<file path="config.mk">
export PLATFORM = ihp-sg13g2
export DESIGN_NAME = mem_access_unit
export DESIGN_NICKNAME = d
export VERILOG_FILES = /design/src/rtl/mem_access_unit.sv
export SDC_FILE = /design/constraint.sdc
export NUM_CORES = 1
export LEC_CHECK = 0
export ABC_AREA = 1
export BUFFER_PORTS_ARGS = -buffer_cell sg13g2_buf_2
export CELL_PAD_IN_SITES_DETAIL_PLACEMENT = 1
export CELL_PAD_IN_SITES_GLOBAL_PLACEMENT = 1
export CORE_AREA = 35 35 242 245
export CTS_BUF_LIST = sg13g2_buf_2 sg13g2_buf_4 sg13g2_buf_8
export DETAILED_ROUTE_END_ITERATION = 10
export DIE_AREA = 0 0 277 280
export PLACE_DENSITY = 0.73
export REMOVE_ABC_BUFFERS = 1
export SLEW_MARGIN = 10
export SYNTH_ARGS = -nofsm -noshare
export SYNTH_HDL_FRONTEND = slang
export SYNTH_SLANG_ARGS = --single-unit
</file>
<file path="constraint.sdc">
create_clock -name clk -period 2.43 [get_ports clk]
set_clock_uncertainty 0.15 [all_clocks]
set_input_delay 0.1215 -clock clk [delete_from_list [all_inputs] [get_ports clk]]
set_output_delay 0.1215 -clock clk [all_outputs]
set_load 0.02 [all_outputs]
</file>
<file path="src/rtl/mem_access_unit.sv">
// Load/store front end: byte/half/word requests to a word-only RAM, with RMW for sub-word stores.
// Latency: fault 1, load/word store 2, sub-word store 3 cycles; req_ready only in IDLE.
`timescale 1ns/1ps
module mem_access_unit #(
  parameter logic [31:0] DATA_BASE   = 32'h0000_1000,
  parameter int          DATA_WORDS  = 100,
  parameter logic [31:0] STACK_TOP   = 32'hFFFF_FFFC,
  parameter int          STACK_WORDS = 10
) (
  input  logic        clk,
  input  logic        rst,
  input  logic        req_valid,
  output logic        req_ready,
  input  logic        req_write,
  input  logic [1:0]  req_size,
  input  logic        req_signed,
  input  logic [31:0] req_addr,
  input  logic [31:0] req_wdata,
  output logic        rsp_valid,
  output logic        rsp_fault,
  output logic [31:0] rsp_rdata,
  output logic        mem_we,
  output logic [31:0] mem_addr,
  output logic [31:0] mem_wdata,
  input  logic [31:0] mem_rdata
);

  localparam logic [31:0] DATA_END = DATA_BASE + 32'(4 * DATA_WORDS);
  localparam logic [31:0] STACK_LO = STACK_TOP - 32'(4 * (STACK_WORDS - 1));

  typedef enum logic [2:0] {S_IDLE, S_RD, S_RMW_RD, S_WR, S_RESP, S_FAULT} state_t;

  state_t      r_state;
  state_t      w_next;
  logic [1:0]  r_size;
  logic        r_signed;
  logic [1:0]  r_lane;
  logic [15:0] r_wdata;
  logic [31:0] r_rdata;

  logic        w_accept;
  logic [31:0] w_waddr;
  logic        w_in_window;
  logic        w_fault;
  logic [7:0]  w_byte;
  logic [15:0] w_half;
  logic [31:0] w_load;
  logic [31:0] w_merge;

  assign w_accept    = req_valid && (r_state == S_IDLE);
  assign w_waddr     = {req_addr[31:2], 2'b00};
  assign w_in_window = ((w_waddr >= DATA_BASE) && (w_waddr < DATA_END)) ||
                       ((w_waddr >= STACK_LO) && (w_waddr <= STACK_TOP));
  assign w_fault     = (req_size == 2'b11) ||
                       ((req_size == 2'b01) && req_addr[0]) ||
                       ((req_size == 2'b10) && (req_addr[1:0] != 2'b00)) ||
                       !w_in_window;

  // Little-endian lane select on the word currently presented by the RAM.
  assign w_byte = mem_rdata[{r_lane, 3'b000} +: 8];
  assign w_half = mem_rdata[{r_lane[1], 4'b0000} +: 16];

  always_comb begin
    case (r_size)
      2'b00:   w_load = {{24{r_signed & w_byte[7]}}, w_byte};
      2'b01:   w_load = {{16{r_signed & w_half[15]}}, w_half};
      default: w_load = mem_rdata;
    endcase
  end

  always_comb begin
    w_merge = mem_rdata;
    if (r_size == 2'b00) begin
      w_merge[{r_lane, 3'b000} +: 8] = r_wdata[7:0];
    end else begin
      w_merge[{r_lane[1], 4'b0000} +: 16] = r_wdata;
    end
  end

  always_ff @(posedge clk or posedge rst) begin
    if (rst) begin
      r_state <= S_IDLE;
    end else begin
      r_state <= w_next;
    end
  end

  always_comb begin
    w_next = r_state;
    case (r_state)
      S_IDLE: begin
        if (w_accept) begin
          if (w_fault)                 w_next = S_FAULT;
          else if (!req_write)         w_next = S_RD;
          else if (req_size == 2'b10)  w_next = S_WR;
          else                         w_next = S_RMW_RD;
        end
      end
      S_RD:     w_next = S_RESP;
      S_RMW_RD: w_next = S_WR;
      S_WR:     w_next = S_RESP;
      default:  w_next = S_IDLE;
    endcase
  end

  always_comb begin
    req_ready = (r_state == S_IDLE);
    rsp_valid = (r_state == S_RESP) || (r_state == S_FAULT);
    rsp_fault = (r_state == S_FAULT);
    rsp_rdata = (r_state == S_RESP) ? r_rdata : 32'h0;
  end

  // mem_we is registered from the next state so the RAM sees a clean level at its negedge.
  always_ff @(posedge clk or posedge rst) begin
    if (rst) begin
      r_size    <= 2'b00;
      r_signed  <= 1'b0;
      r_lane    <= 2'b00;
      r_wdata   <= 16'h0;
      r_rdata   <= 32'h0;
      mem_we    <= 1'b0;
      mem_addr  <= 32'h0;
      mem_wdata <= 32'h0;
    end else begin
      mem_we <= (w_next == S_WR);
      if (w_accept) begin
        r_size   <= req_size;
        r_signed <= req_signed;
        r_lane   <= req_addr[1:0];
        r_wdata  <= req_wdata[15:0];
        r_rdata  <= 32'h0;
        if (!w_fault) begin
          mem_addr <= w_waddr;
          if (req_write && (req_size == 2'b10)) begin
            mem_wdata <= req_wdata;
          end
        end
      end
      if (r_state == S_RD) begin
        r_rdata <= w_load;
      end
      if (r_state == S_RMW_RD) begin
        mem_wdata <= w_merge;
      end
    end
  end

endmodule

</file>
== Yosys cells after proc, flatten, opt, wreduce, memory -nomap -nowiden ==
Index checks and enable logic that the tools add are counted.
W data, S select, Z words.

* Reductions and logical operators: 21
* Add/sub/neg operators: 2
* Shifts and indexed selects: 6
* Eq/ne operators: 11
* Bitwise operators: 3
* $lt $le $gt $ge: 4
* Muxes and demuxes: 16

{| class="wikitable"
|+ Operators with widths
! kind !! count
|-
| $mux W32 || 8
|-
| $bwmux W32 || 2
|-
| $pmux W32 S2 || 1
|-
| $ge A32 B13 Y1 const B || 1
|-
| $ge A32 B32 Y1 const B || 1
|-
| $le A32 B32 Y1 const B || 1
|-
| $lt A32 B13 Y1 const B || 1
|-
| $shift A16 B7 Y32 const A || 1
|-
| $shift A8 B7 Y32 const A || 1
|-
| $shiftx A16 B7 Y32 || 1
|-
| $shiftx A32 B6 Y16 || 1
|-
| $shiftx A32 B6 Y8 || 1
|-
| $shiftx A8 B7 Y32 || 1
|-
| $neg A5 Y7 || 2
|-
| $eq A3 B2 Y1 const B || 3
|-
| $pmux W3 S3 || 1
|-
| $reduce_bool A2 Y1 || 4
|-
| $eq A3 B3 Y1 const B || 2
|-
| $logic_and A1 B1 Y1 || 6
|-
| $mux W3 || 2
|-
| $logic_or A1 B1 Y1 || 5
|-
| $eq A2 B1 Y1 const B || 2
|-
| $eq A2 B2 Y1 const B || 2
|-
| $eq A3 B1 Y1 const B || 1
|-
| 11 further kinds || 12
|}

* Bits in registers: 119
* Word-level logic and storage cells: 72
* Input bits: 103

== Longest topological paths before layout ==
Gate-level depths: netlist (run 1).

* Word-level depth: 9
* Gate-level depth with buffers: 15
* Mapped depth without buffers: 13

== Least setup slack after synthesis (run 1) ==
Ideal clock, no wire load.

* Kind: register to register
* Start: reg r_state[2]
* End: reg mem_wdata[10]
* Slack: 1,043 ps
* Library setup time: 118 ps
* Stages on the path, launching flop included: 12
* Arrival time: 1,119 ps
* Path buffers: 3
* Clock period less this slack: 1,387 ps
* Required time: 2,162 ps
* Path through: dfrbpq_1 > nor3_2 > nand2_1 > buf_4 > inv_4 > nand4_1 > nand2_1 > buf_8 > nand2_2 > buf_8 > nand2_2 > nand2_2

* Longest elaborated chain between the ends: 4
* Elaborated cells on any way between the ends: 8
* Classes of those cells: eq/ne: 2; mux: 1; reduce/logical: 5

{| class="wikitable"
|+ RTL lines
! item !! RTL line !! RTL
|-
| from (decl) || 33 || <nowiki>state_t r_state;</nowiki>
|-
| from (signal assigned) || 84 || <nowiki>r_state <= w_next;</nowiki>
|-
| $logic_not A3 Y1 || -- ||
|-
| named net req_ready || 13 || <nowiki>output logic req_ready,</nowiki>
|-
| $logic_and A1 B1 Y1 || 50 || <nowiki>assign w_accept = req_valid && (r_state == S_IDLE);</nowiki>
|-
| $reduce_bool A2 Y1 (no line) || -- ||
|-
| $reduce_and A3 Y1 (no line) || -- ||
|-
| to (signal assigned) || 135 || <nowiki>mem_wdata <= req_wdata;</nowiki>
|-
| to (signal assigned) || 143 || <nowiki>mem_wdata <= w_merge;</nowiki>
|-
| to (decl) || 24 || <nowiki>output logic [31:0] mem_wdata,</nowiki>
|}

The timed path passes the listed nets, and every way through them passes these cells.
A chain may end at the register's enable or synchronous reset.

== Worst setup path after layout (run 1) ==
* Start: reg r_lane[1]
* End: reg r_rdata[1]

* Longest elaborated chain between the ends: 3
* Elaborated cells on any way between the ends: 4
* Classes of those cells: shift: 2; mux: 2

{| class="wikitable"
|+ RTL lines
! item !! RTL line !! RTL
|-
| from (decl) || 37 || <nowiki>logic [1:0] r_lane;</nowiki>
|-
| from (signal assigned) || 129 || <nowiki>r_lane <= req_addr[1:0];</nowiki>
|-
| $shiftx A32 B6 Y16 / $shiftx A32 B6 Y8 (equally long branches) || 61, 60 ||
|-
| $pmux W32 S2 (*) || 64 || <nowiki>case (r_size)</nowiki>
|-
| $mux W32 (*) || 139 || <nowiki>if (r_state == S_RD) begin</nowiki>
|-
| to (signal assigned) || 140 || <nowiki>r_rdata <= w_load;</nowiki>
|-
| to (decl) || 39 || <nowiki>logic [31:0] r_rdata;</nowiki>
|}

Mark *: on every way between the ends. The rest lies on a longest branch, timed or not.

==> summary.txt, run 1 <==
Pwr
  – Power per cell area: 441 nW/um^2
  – Lkg Pwr: between 1500 and 2000 nW
  – Proportion of power drawn by the clock network: 0.292
  – Switch share: 0.297
  – Peak VDD IR: approximately 42000 uV
  – Sw power: around 0.0022 W
  – Sequential share of power: 0.432
  – Cell-internal power: ~0.0053 W
  – Comb pwr share: 0.276

Timing
  – Setup_tns: 0 ns
  – WHS: 0.00316 ns
  – Max Fclk: between 400 and 500 MHz
  – Relative slew slack: 0.846
  – Slew Limit Fails: 0
  – Final hold violation count: 0
  – Crit path time final: between 2 and 2.5 ns
  – Worst-margin pin slew: 0.385 ns
  – Final Setup Violations: 0
  – Pins over their fanout limit: 1
  – Part of the cycle the worst path needs: 0.928
  – RSZ-0062 raised after global routing: no
  – Final setup margin: 0.174 ns

Die
  – Core Region: approximately 42000 sq um
  – Die area: about 78000 sq um
  – Initial Util: 0.299
  – Std-Cell Rows: 54
  – Die H: around 280 um
  – DIE WIDTH: 277 um
  – IO Count: 203
  – N_taps: 0

Global routing
  – Total grt overflow: 0
  – Largest net degree at the start of global routing: 17
  – First-pass GRT wire length: roughly 63000 um
  – Vias in the first global route: 7890
  – GRT Total Usage: 0.0726
  – Initial antenna violation count: 0

Setup path
  – Reg-to-Reg End: r_rdata[1]
  – Critical path type: reg2reg
  – Crit. End Element: flip-flop
  – Reg-to-reg startpoint: r_lane[1]
  – Critical Path Start Type: flip-flop
  – Slowest cell on the critical path: dlygate4sd3_1
  – CP cell instances: inv_1 > buf_1 > buf_1 > nor2_1 > nor2_2 > a22oi_1 > dlygate4sd3_1 > o21ai_1 > dlygate4sd3_1 > nand2_1 > o21ai_1
  – R2r worst-path depth: 11
  – R2r setup slk: roughly 0.17 ns
  – Worst-path maximum fanout: 7
  – Crit path launch: r_lane[1]
  – Setup crit end: r_rdata[1]
  – Slowest stage delay, CP: 0.40 ns
  – WP data arrival: about 2.3 ns
  – CP required: approximately 2.5 ns

Drt
  – DRC Markers: 0
  – Wl on Metal2: 23000 um
  – Vias per std cell: 5.67
  – Routed Antenna Nets: 0
  – Drt total wl: between 40000 and 50000 um
  – Drt initial violations: approximately 330
  – First drt pass iteration count: 4
  – Vias post-DR: between 7000 and 8000
  – WL Metal3: approximately 19000 um
  – Avg WL per Cell: ~34 um
  – Metal4 routed WL: 852 um

Clocking
  – Maximum root-to-sink buffer count: 3
  – CTS Buf Count: between 40 and 50
  – CTS H-tree depth: 5
  – Clock slew at reported path FFs: 0.03 ns
  – Post-CTS Repair Setup Buffers: 0
  – Clk sinks: 119
  – Root buf cell: buf_8
  – CTS resizes: 0
  – Worst skew pair latency: 0.30 ns
  – CTS tree: done

Placed design
  – Placed insts: about 1100
  – DP Area: roughly 15000 sq um
  – Worst slack, placed: about 0.56 ns
  – Placer Congestion: 0.574
  – DP Wirelength: ~34000 um
  – PortBufs: 200

Run status
  – Status: finished with violations
  – Failing checks: fanout limit

Finish
  – Number of fillers in the final layout: 3062
  – Final cell count without fillers: ~1300
  – Sequential cell area: 5830 sq um
  – Synth-to-Final Area Change: 34.9%
  – Design area: between 15000 and 20000 sq um
  – Most common cell after layout, fill and taps aside: buf_2
  – Layout Nets: around 1400
  – Ant diodes: 0
  – Ratio of cells with drive above 1 in the final layout: 0.291
  – Most frequent cells in the layout: 205 x buf_2, 153 x o21ai_1, 128 x nand2_1, 120 x inv_1, 119 x dfrbpq_1
  – Footprint of the multi-input gates: about 5400 sq um

Synth
  – Post-Syn Area: about 13000 sq um
  – Post-Synthesis Mean Instance Area: ~14 sq um
  – Compound-Gate Fraction of Synth Area: 0.186
  – Ys Warns: 1
  – Synth cell types: 24
  – Post-synthesis register bit count: 119
  – Main combinational cell family by area after synthesis: simple AND/OR/NAND/NOR gates
  – Top FF cell, synth: dfrbpq_1
  – XOR/XNOR Fraction of Synth Area: 0
  – Mux contribution to synthesized area: 0.0129
  – Sequential fraction of the synthesis area: 0.462
  – Synth Instances: 899
  – Simple-Gate Fraction of Synth Area: 0.226

Hold path
  – Hold Path Class: in2async

Job
  – Max Cap Viol: 0
## per-layer routing
metal,global-route usage,vias up,share of wire
Metal5,0,-,0
Metal4,0.000499,0,0.020
Metal3,0.116,124,0.45
Metal2,0.180,3362,0.53
Metal1,-,3754,-
## area by class of cell
type | count | area share
inverters | 136 | 0.0469
tie cells | 2 | 0.000852
multi-input cells | 585 | 0.314
repair buffers | 378 | 0.225
flip-flops and latches | 119 | 0.342
clock inverters | 9 | 0.00287
clock buffers | 49 | 0.0678
## synth_stat cells (4+ instances only)
master | count | share of area
o21ai_1 | 153 | 0.11
nand2_1 | 128 | 0.074
dfrbpq_1 | 119 | 0.46
inv_1 | 111 | 0.048
nand2_2 | 73 | 0.063
a21oi_1 | 51 | 0.037
nand3_1 | 49 | 0.035
nor2_1 | 45 | 0.026
a22oi_1 | 31 | 0.027
buf_1 | 26 | 0.015
inv_2 | 21 | 0.012
buf_2 | 16 | 0.011
nor2_2 | 16 | 0.014
nor3_1 | 11 | 0.0079
a21o_1 | 10 | 0.010
mux2_1 | 9 | 0.013
buf_4 | 8 | 0.0092
buf_8 | 8 | 0.015
inv_4 | 4 | 0.0034
nand2b_1 | 4 | 0.0029
## sequential cells by signal, indices dropped and copies added, names as in the netlist
name and cells:
r_wdata 16, mem_we 1, r_signed 1, mem_wdata 32, r_size 2, r_rdata 32
r_lane 2, r_state 3, mem_addr 30
## stage by stage
stage                     total power (W)  utilization
final                             0.00751        0.404
after global routing              0.00790        0.404
after CTS                         0.00752        0.404
after detailed placement          0.00522        0.344
after global placement            0.00514        0.344
after floorplan                   0.00443            -
## power by group through the flow
stage               logic (W)  clock network, W  registers, W
finish                0.00208           0.00219       0.00325
global route          0.00233           0.00231       0.00327
CTS                   0.00207           0.00220       0.00325
detailed placement    0.00195                 0       0.00327
global placement      0.00188                 0       0.00326
floorplan             0.00115                 0       0.00328
## how the worst min path moves through the flow
stage                              from             to  slack (ns)  cells past startpoint
final                               rst  mem_wdata[26]       0.003                      2
after global routing                rst  mem_wdata[26]       0.007                      2
after CTS                 mem_rdata[25]    r_rdata[25]       0.004                      5
after detailed placement   mem_wdata[3]   mem_wdata[3]        0.13                      2
after global placement     mem_addr[12]   mem_addr[12]        0.12                      1
after floorplan            req_addr[13]   mem_addr[13]        0.08                      2
## critical path, delay by kind of cell (launching register included)
family / cells / cell delay, ns
AO/OA/AOI/OAI: 3 / 0.16
buffers and inverters: 5 / 1.27
flip-flops: 1 / 0.22
AND/OR/NAND/NOR: 3 / 0.32
## cell families after synthesis
group                  Yosys count
DFF                            119
muxes                            9
and+or+nand+nor                329
other                            1
AOI/OAI and AO/OA              247
buffers and inverters          194
## timing repair
action                     4_1_cts  5_1_grt
setup endpoints to repair        0        0
hold buffers                    80        0
hold endpoints to repair        91        0
(Power assumes the default switching activity.)
==> run 2, diff against run 1 <==
--- a/config.mk
+++ b/config.mk
@@ -9,10 +9,10 @@
 export BUFFER_PORTS_ARGS = -buffer_cell sg13g2_buf_2
 export CELL_PAD_IN_SITES_DETAIL_PLACEMENT = 1
 export CELL_PAD_IN_SITES_GLOBAL_PLACEMENT = 1
-export CORE_AREA = 35 35 242 245
+export CORE_AREA = 24 24 231 234
 export CTS_BUF_LIST = sg13g2_buf_2 sg13g2_buf_4 sg13g2_buf_8
 export DETAILED_ROUTE_END_ITERATION = 10
-export DIE_AREA = 0 0 277 280
+export DIE_AREA = 0 0 255 258
 export PLACE_DENSITY = 0.73
 export REMOVE_ABC_BUFFERS = 1
 export SLEW_MARGIN = 10
==> constraint.sdc (replaced) <==
create_clock -name clk -period 1.9 [get_ports clk]
set_clock_uncertainty 0.15 [all_clocks]
set_input_delay 0.095 -clock clk [delete_from_list [all_inputs] [get_ports clk]]
set_output_delay 0.095 -clock clk [all_outputs]
set_load 0.02 [all_outputs]
==> run 2 against run 1 <==
  * First-iteration DRC count decreased by 8.2%
  * Sequential share of layout area decreased by 0.79 points
  * Global-route usage increased by 1.1 points
  * Via count increased by 2.6%
  * Count of clock-buffer cells in the layout unchanged
  * Sequential cell count unchanged
  * Critical endpoint is now mem_wdata[3]
  * Largest power group unchanged
  * The run still ends with fanout limit unresolved
  * Utilization increased by 0.95 points
==> summary.txt, run 2 (synthesized netlist as in run 1, its figures left out) <==
Pwr
  – Comb pwr share: 0.276
  – Peak VDD IR: roughly 18000 uV
  – Sequential share of power: 0.431
  – Sw power: ~0.0029 W
  – Power per cell area: roughly 550 nW/um^2
  – Lkg Pwr: around 1600 nW
  – Switch share: 0.296
  – Proportion of power drawn by the clock network: 0.293
  – Cell-internal power: slightly below 0.007 W

Clocking
  – Clock slew at reported path FFs: approximately 0.02 ns
  – Clk sinks: approximately 120
  – Worst skew pair latency: approximately 0.31 ns
  – Root buf cell: buf_8
  – CTS Buf Count: 49
  – Maximum root-to-sink buffer count: 3
  – CTS H-tree depth: 5
  – CTS tree: done

Finish
  – Most frequent cells in the layout: 213 x buf_2, 153 x o21ai_1, 127 x nand2_1, 120 x inv_1, 119 x dfrbpq_1
  – Top flop regs: mem_wdata x32, r_rdata x32, mem_addr x30
  – Layout Nets: 1394
  – Ant diodes: 0
  – Most common cell after layout, fill and taps aside: buf_2
  – Synth-to-Final Area Change: 38.1%
  – Ratio of cells with drive above 1 in the final layout: 0.299

Setup path
  – Worst-path maximum fanout: 8
  – Critical path type: in2reg
  – R2r worst-path depth: 8
  – Reg-to-reg startpoint: r_lane[1]
  – WP data arrival: 1.85 ns
  – Crit. End Element: flip-flop
  – R2r setup slk: 0.12 ns
  – Reg-to-Reg End: r_rdata[8]
  – CP required: slightly below 2 ns
  – Critical Path Start Type: input pin

Run status
  – Status: finished with violations
  – Failing checks: fanout limit

Die
  – Initial Util: 0.299
  – Die H: 258 um
  – Die area: between 60000 and 70000 sq um
  – Core Region: 42200 sq um
  – N_taps: 0
  – DIE WIDTH: about 260 um
  – IO Count: 203
  – Std-Cell Rows: between 50 and 60

Timing
  – Slew Limit Fails: 0
  – Max Fclk: around 550 MHz
  – Final Setup Violations: 0
  – Relative slew slack: 0.842
  – Pins over their fanout limit: 1
  – Crit path time final: 1.82 ns
  – RSZ-0062 raised after global routing: no
  – Final hold violation count: 0
  – Setup_tns: 0 ns
  – Worst-margin pin slew: between 0.3 and 0.4 ns
  – WHS: about 0.020 ns
  – Part of the cycle the worst path needs: 0.957

Job
  – Max Cap Viol: 0

Placed design
  – DP Wirelength: between 30000 and 40000 um
  – Placer Congestion: between 0.5 and 0.6
  – PortBufs: 200

Drt
  – Vias post-DR: between 7000 and 8000
  – Drt initial violations: 302
  – Routed Antenna Nets: 0
  – Drt total wl: between 40000 and 50000 um
  – DRC Markers: 0
  – Avg WL per Cell: 32.2 um
  – Vias per std cell: around 5.7
  – First drt pass iteration count: 4

Hold path
  – WHS Path Cells: 4
  – Hold Path Class: in2reg
  – HP Start: mem_rdata[15]
  – Hold Path Sink: r_rdata[15]

Global routing
  – First-pass GRT wire length: between 60000 and 70000 um
  – Vias in the first global route: just under 8000
  – Total grt overflow: 0
  – Initial antenna violation count: 0
  – Largest net degree at the start of global routing: 17
  – GRT Total Usage: 0.0834
==> run 2: changes by cell type in the layout (fill, tap and decap cells not counted) <==
cell,previous run,this run
a21oi_1,51,50
a21oi_2,2,3
buf_1,93,81
buf_2,205,213
buf_4,0,3
buf_8,49,52
dlygate4sd3_1,80,98
nand2_1,128,127
nand2_2,73,74
==> run 2: power by group through the flow <==
stage | Clock [W] | Sequential (W) | Combinational [W]
floorplan | 0 | 0.00419 | 0.00147
global placement | 0 | 0.00417 | 0.00240
detailed placement | 0 | 0.00418 | 0.00247
CTS | 0.00285 | 0.00416 | 0.00265
global route | 0.00300 | 0.00419 | 0.00297
finish | 0.00283 | 0.00416 | 0.00267
==> run 2: how the worst max path moves through the flow <==
| stage | start | slack [ns] | to | cells past startpoint |
|---|---|---|---|---|
| 2_1_floorplan | r_state[1] | -1.72 | mem_wdata[28] | 7 |
| 3_3_place_gp | r_state[1] | 0.15 | mem_wdata[14] | 9 |
| 3_5_place_dp | r_state[1] | 0.13 | mem_wdata[14] | 9 |
| 4_1_cts | r_size[1] | 0.05 | r_rdata[5] | 8 |
| 5_1_grt | req_addr[28] | 0.0005 | mem_wdata[3] | 17 |
| 6_report | req_addr[28] | 0.08 | mem_wdata[3] | 17 |
==> run 2: layout make-up <==
cell class	instances	area, sq um
clock buffer	49	1160
clock inverter	9	49.0
fill	3023	24800
inverter	136	800
multi-input combinational	585	5370
sequential	119	5830
tie	2	14.5
timing repair buffer	398	4230
==> run 2: stage by stage <==
stage               worst slack, ns  total power, W  area, sq um   util  instances
global route               0.000505          0.0102        17400  0.413       1298
detailed placement            0.132         0.00665        14600  0.346       1142
CTS                          0.0516         0.00966        17400  0.412       1297
floorplan                     -1.72         0.00567        12000      -        842
finish                       0.0812         0.00966        17400  0.413       1298
global placement              0.148         0.00657        14600  0.346       1142
==> run 2: critical path: stages <==
cell	delay, ns
dlygate4sd3_1	0.38
buf_2	0.10
inv_2	0.05
nand2_2	0.06
nor2_2	0.06
nand2_1	0.12
nor2_2	0.08
nand2_2	0.06
nand2_2	0.04
nand2_1	0.05
nand2_1	0.05
nand2_1	0.13
buf_4	0.14
buf_1	0.14
buf_1	0.14
nand3_1	0.08
nand2_2	0.06
==> run 2: metal layers <==
layer	wire, um	part of all wire	vias up	track usage
Metal4	1120	0.027	2	0.00107
Metal2	22000	0.53	3484	0.206
Metal1	-	-	3788	-
Metal5	5	0.00012	-	0
Metal3	18600	0.45	152	0.134
==> run 2: what timing repair did <==
action                     CTS  global route
setup buffers                0             0
resized for setup            0             5
hold endpoints to repair   104             1
hold buffers                97             1
setup endpoints to repair    0             9
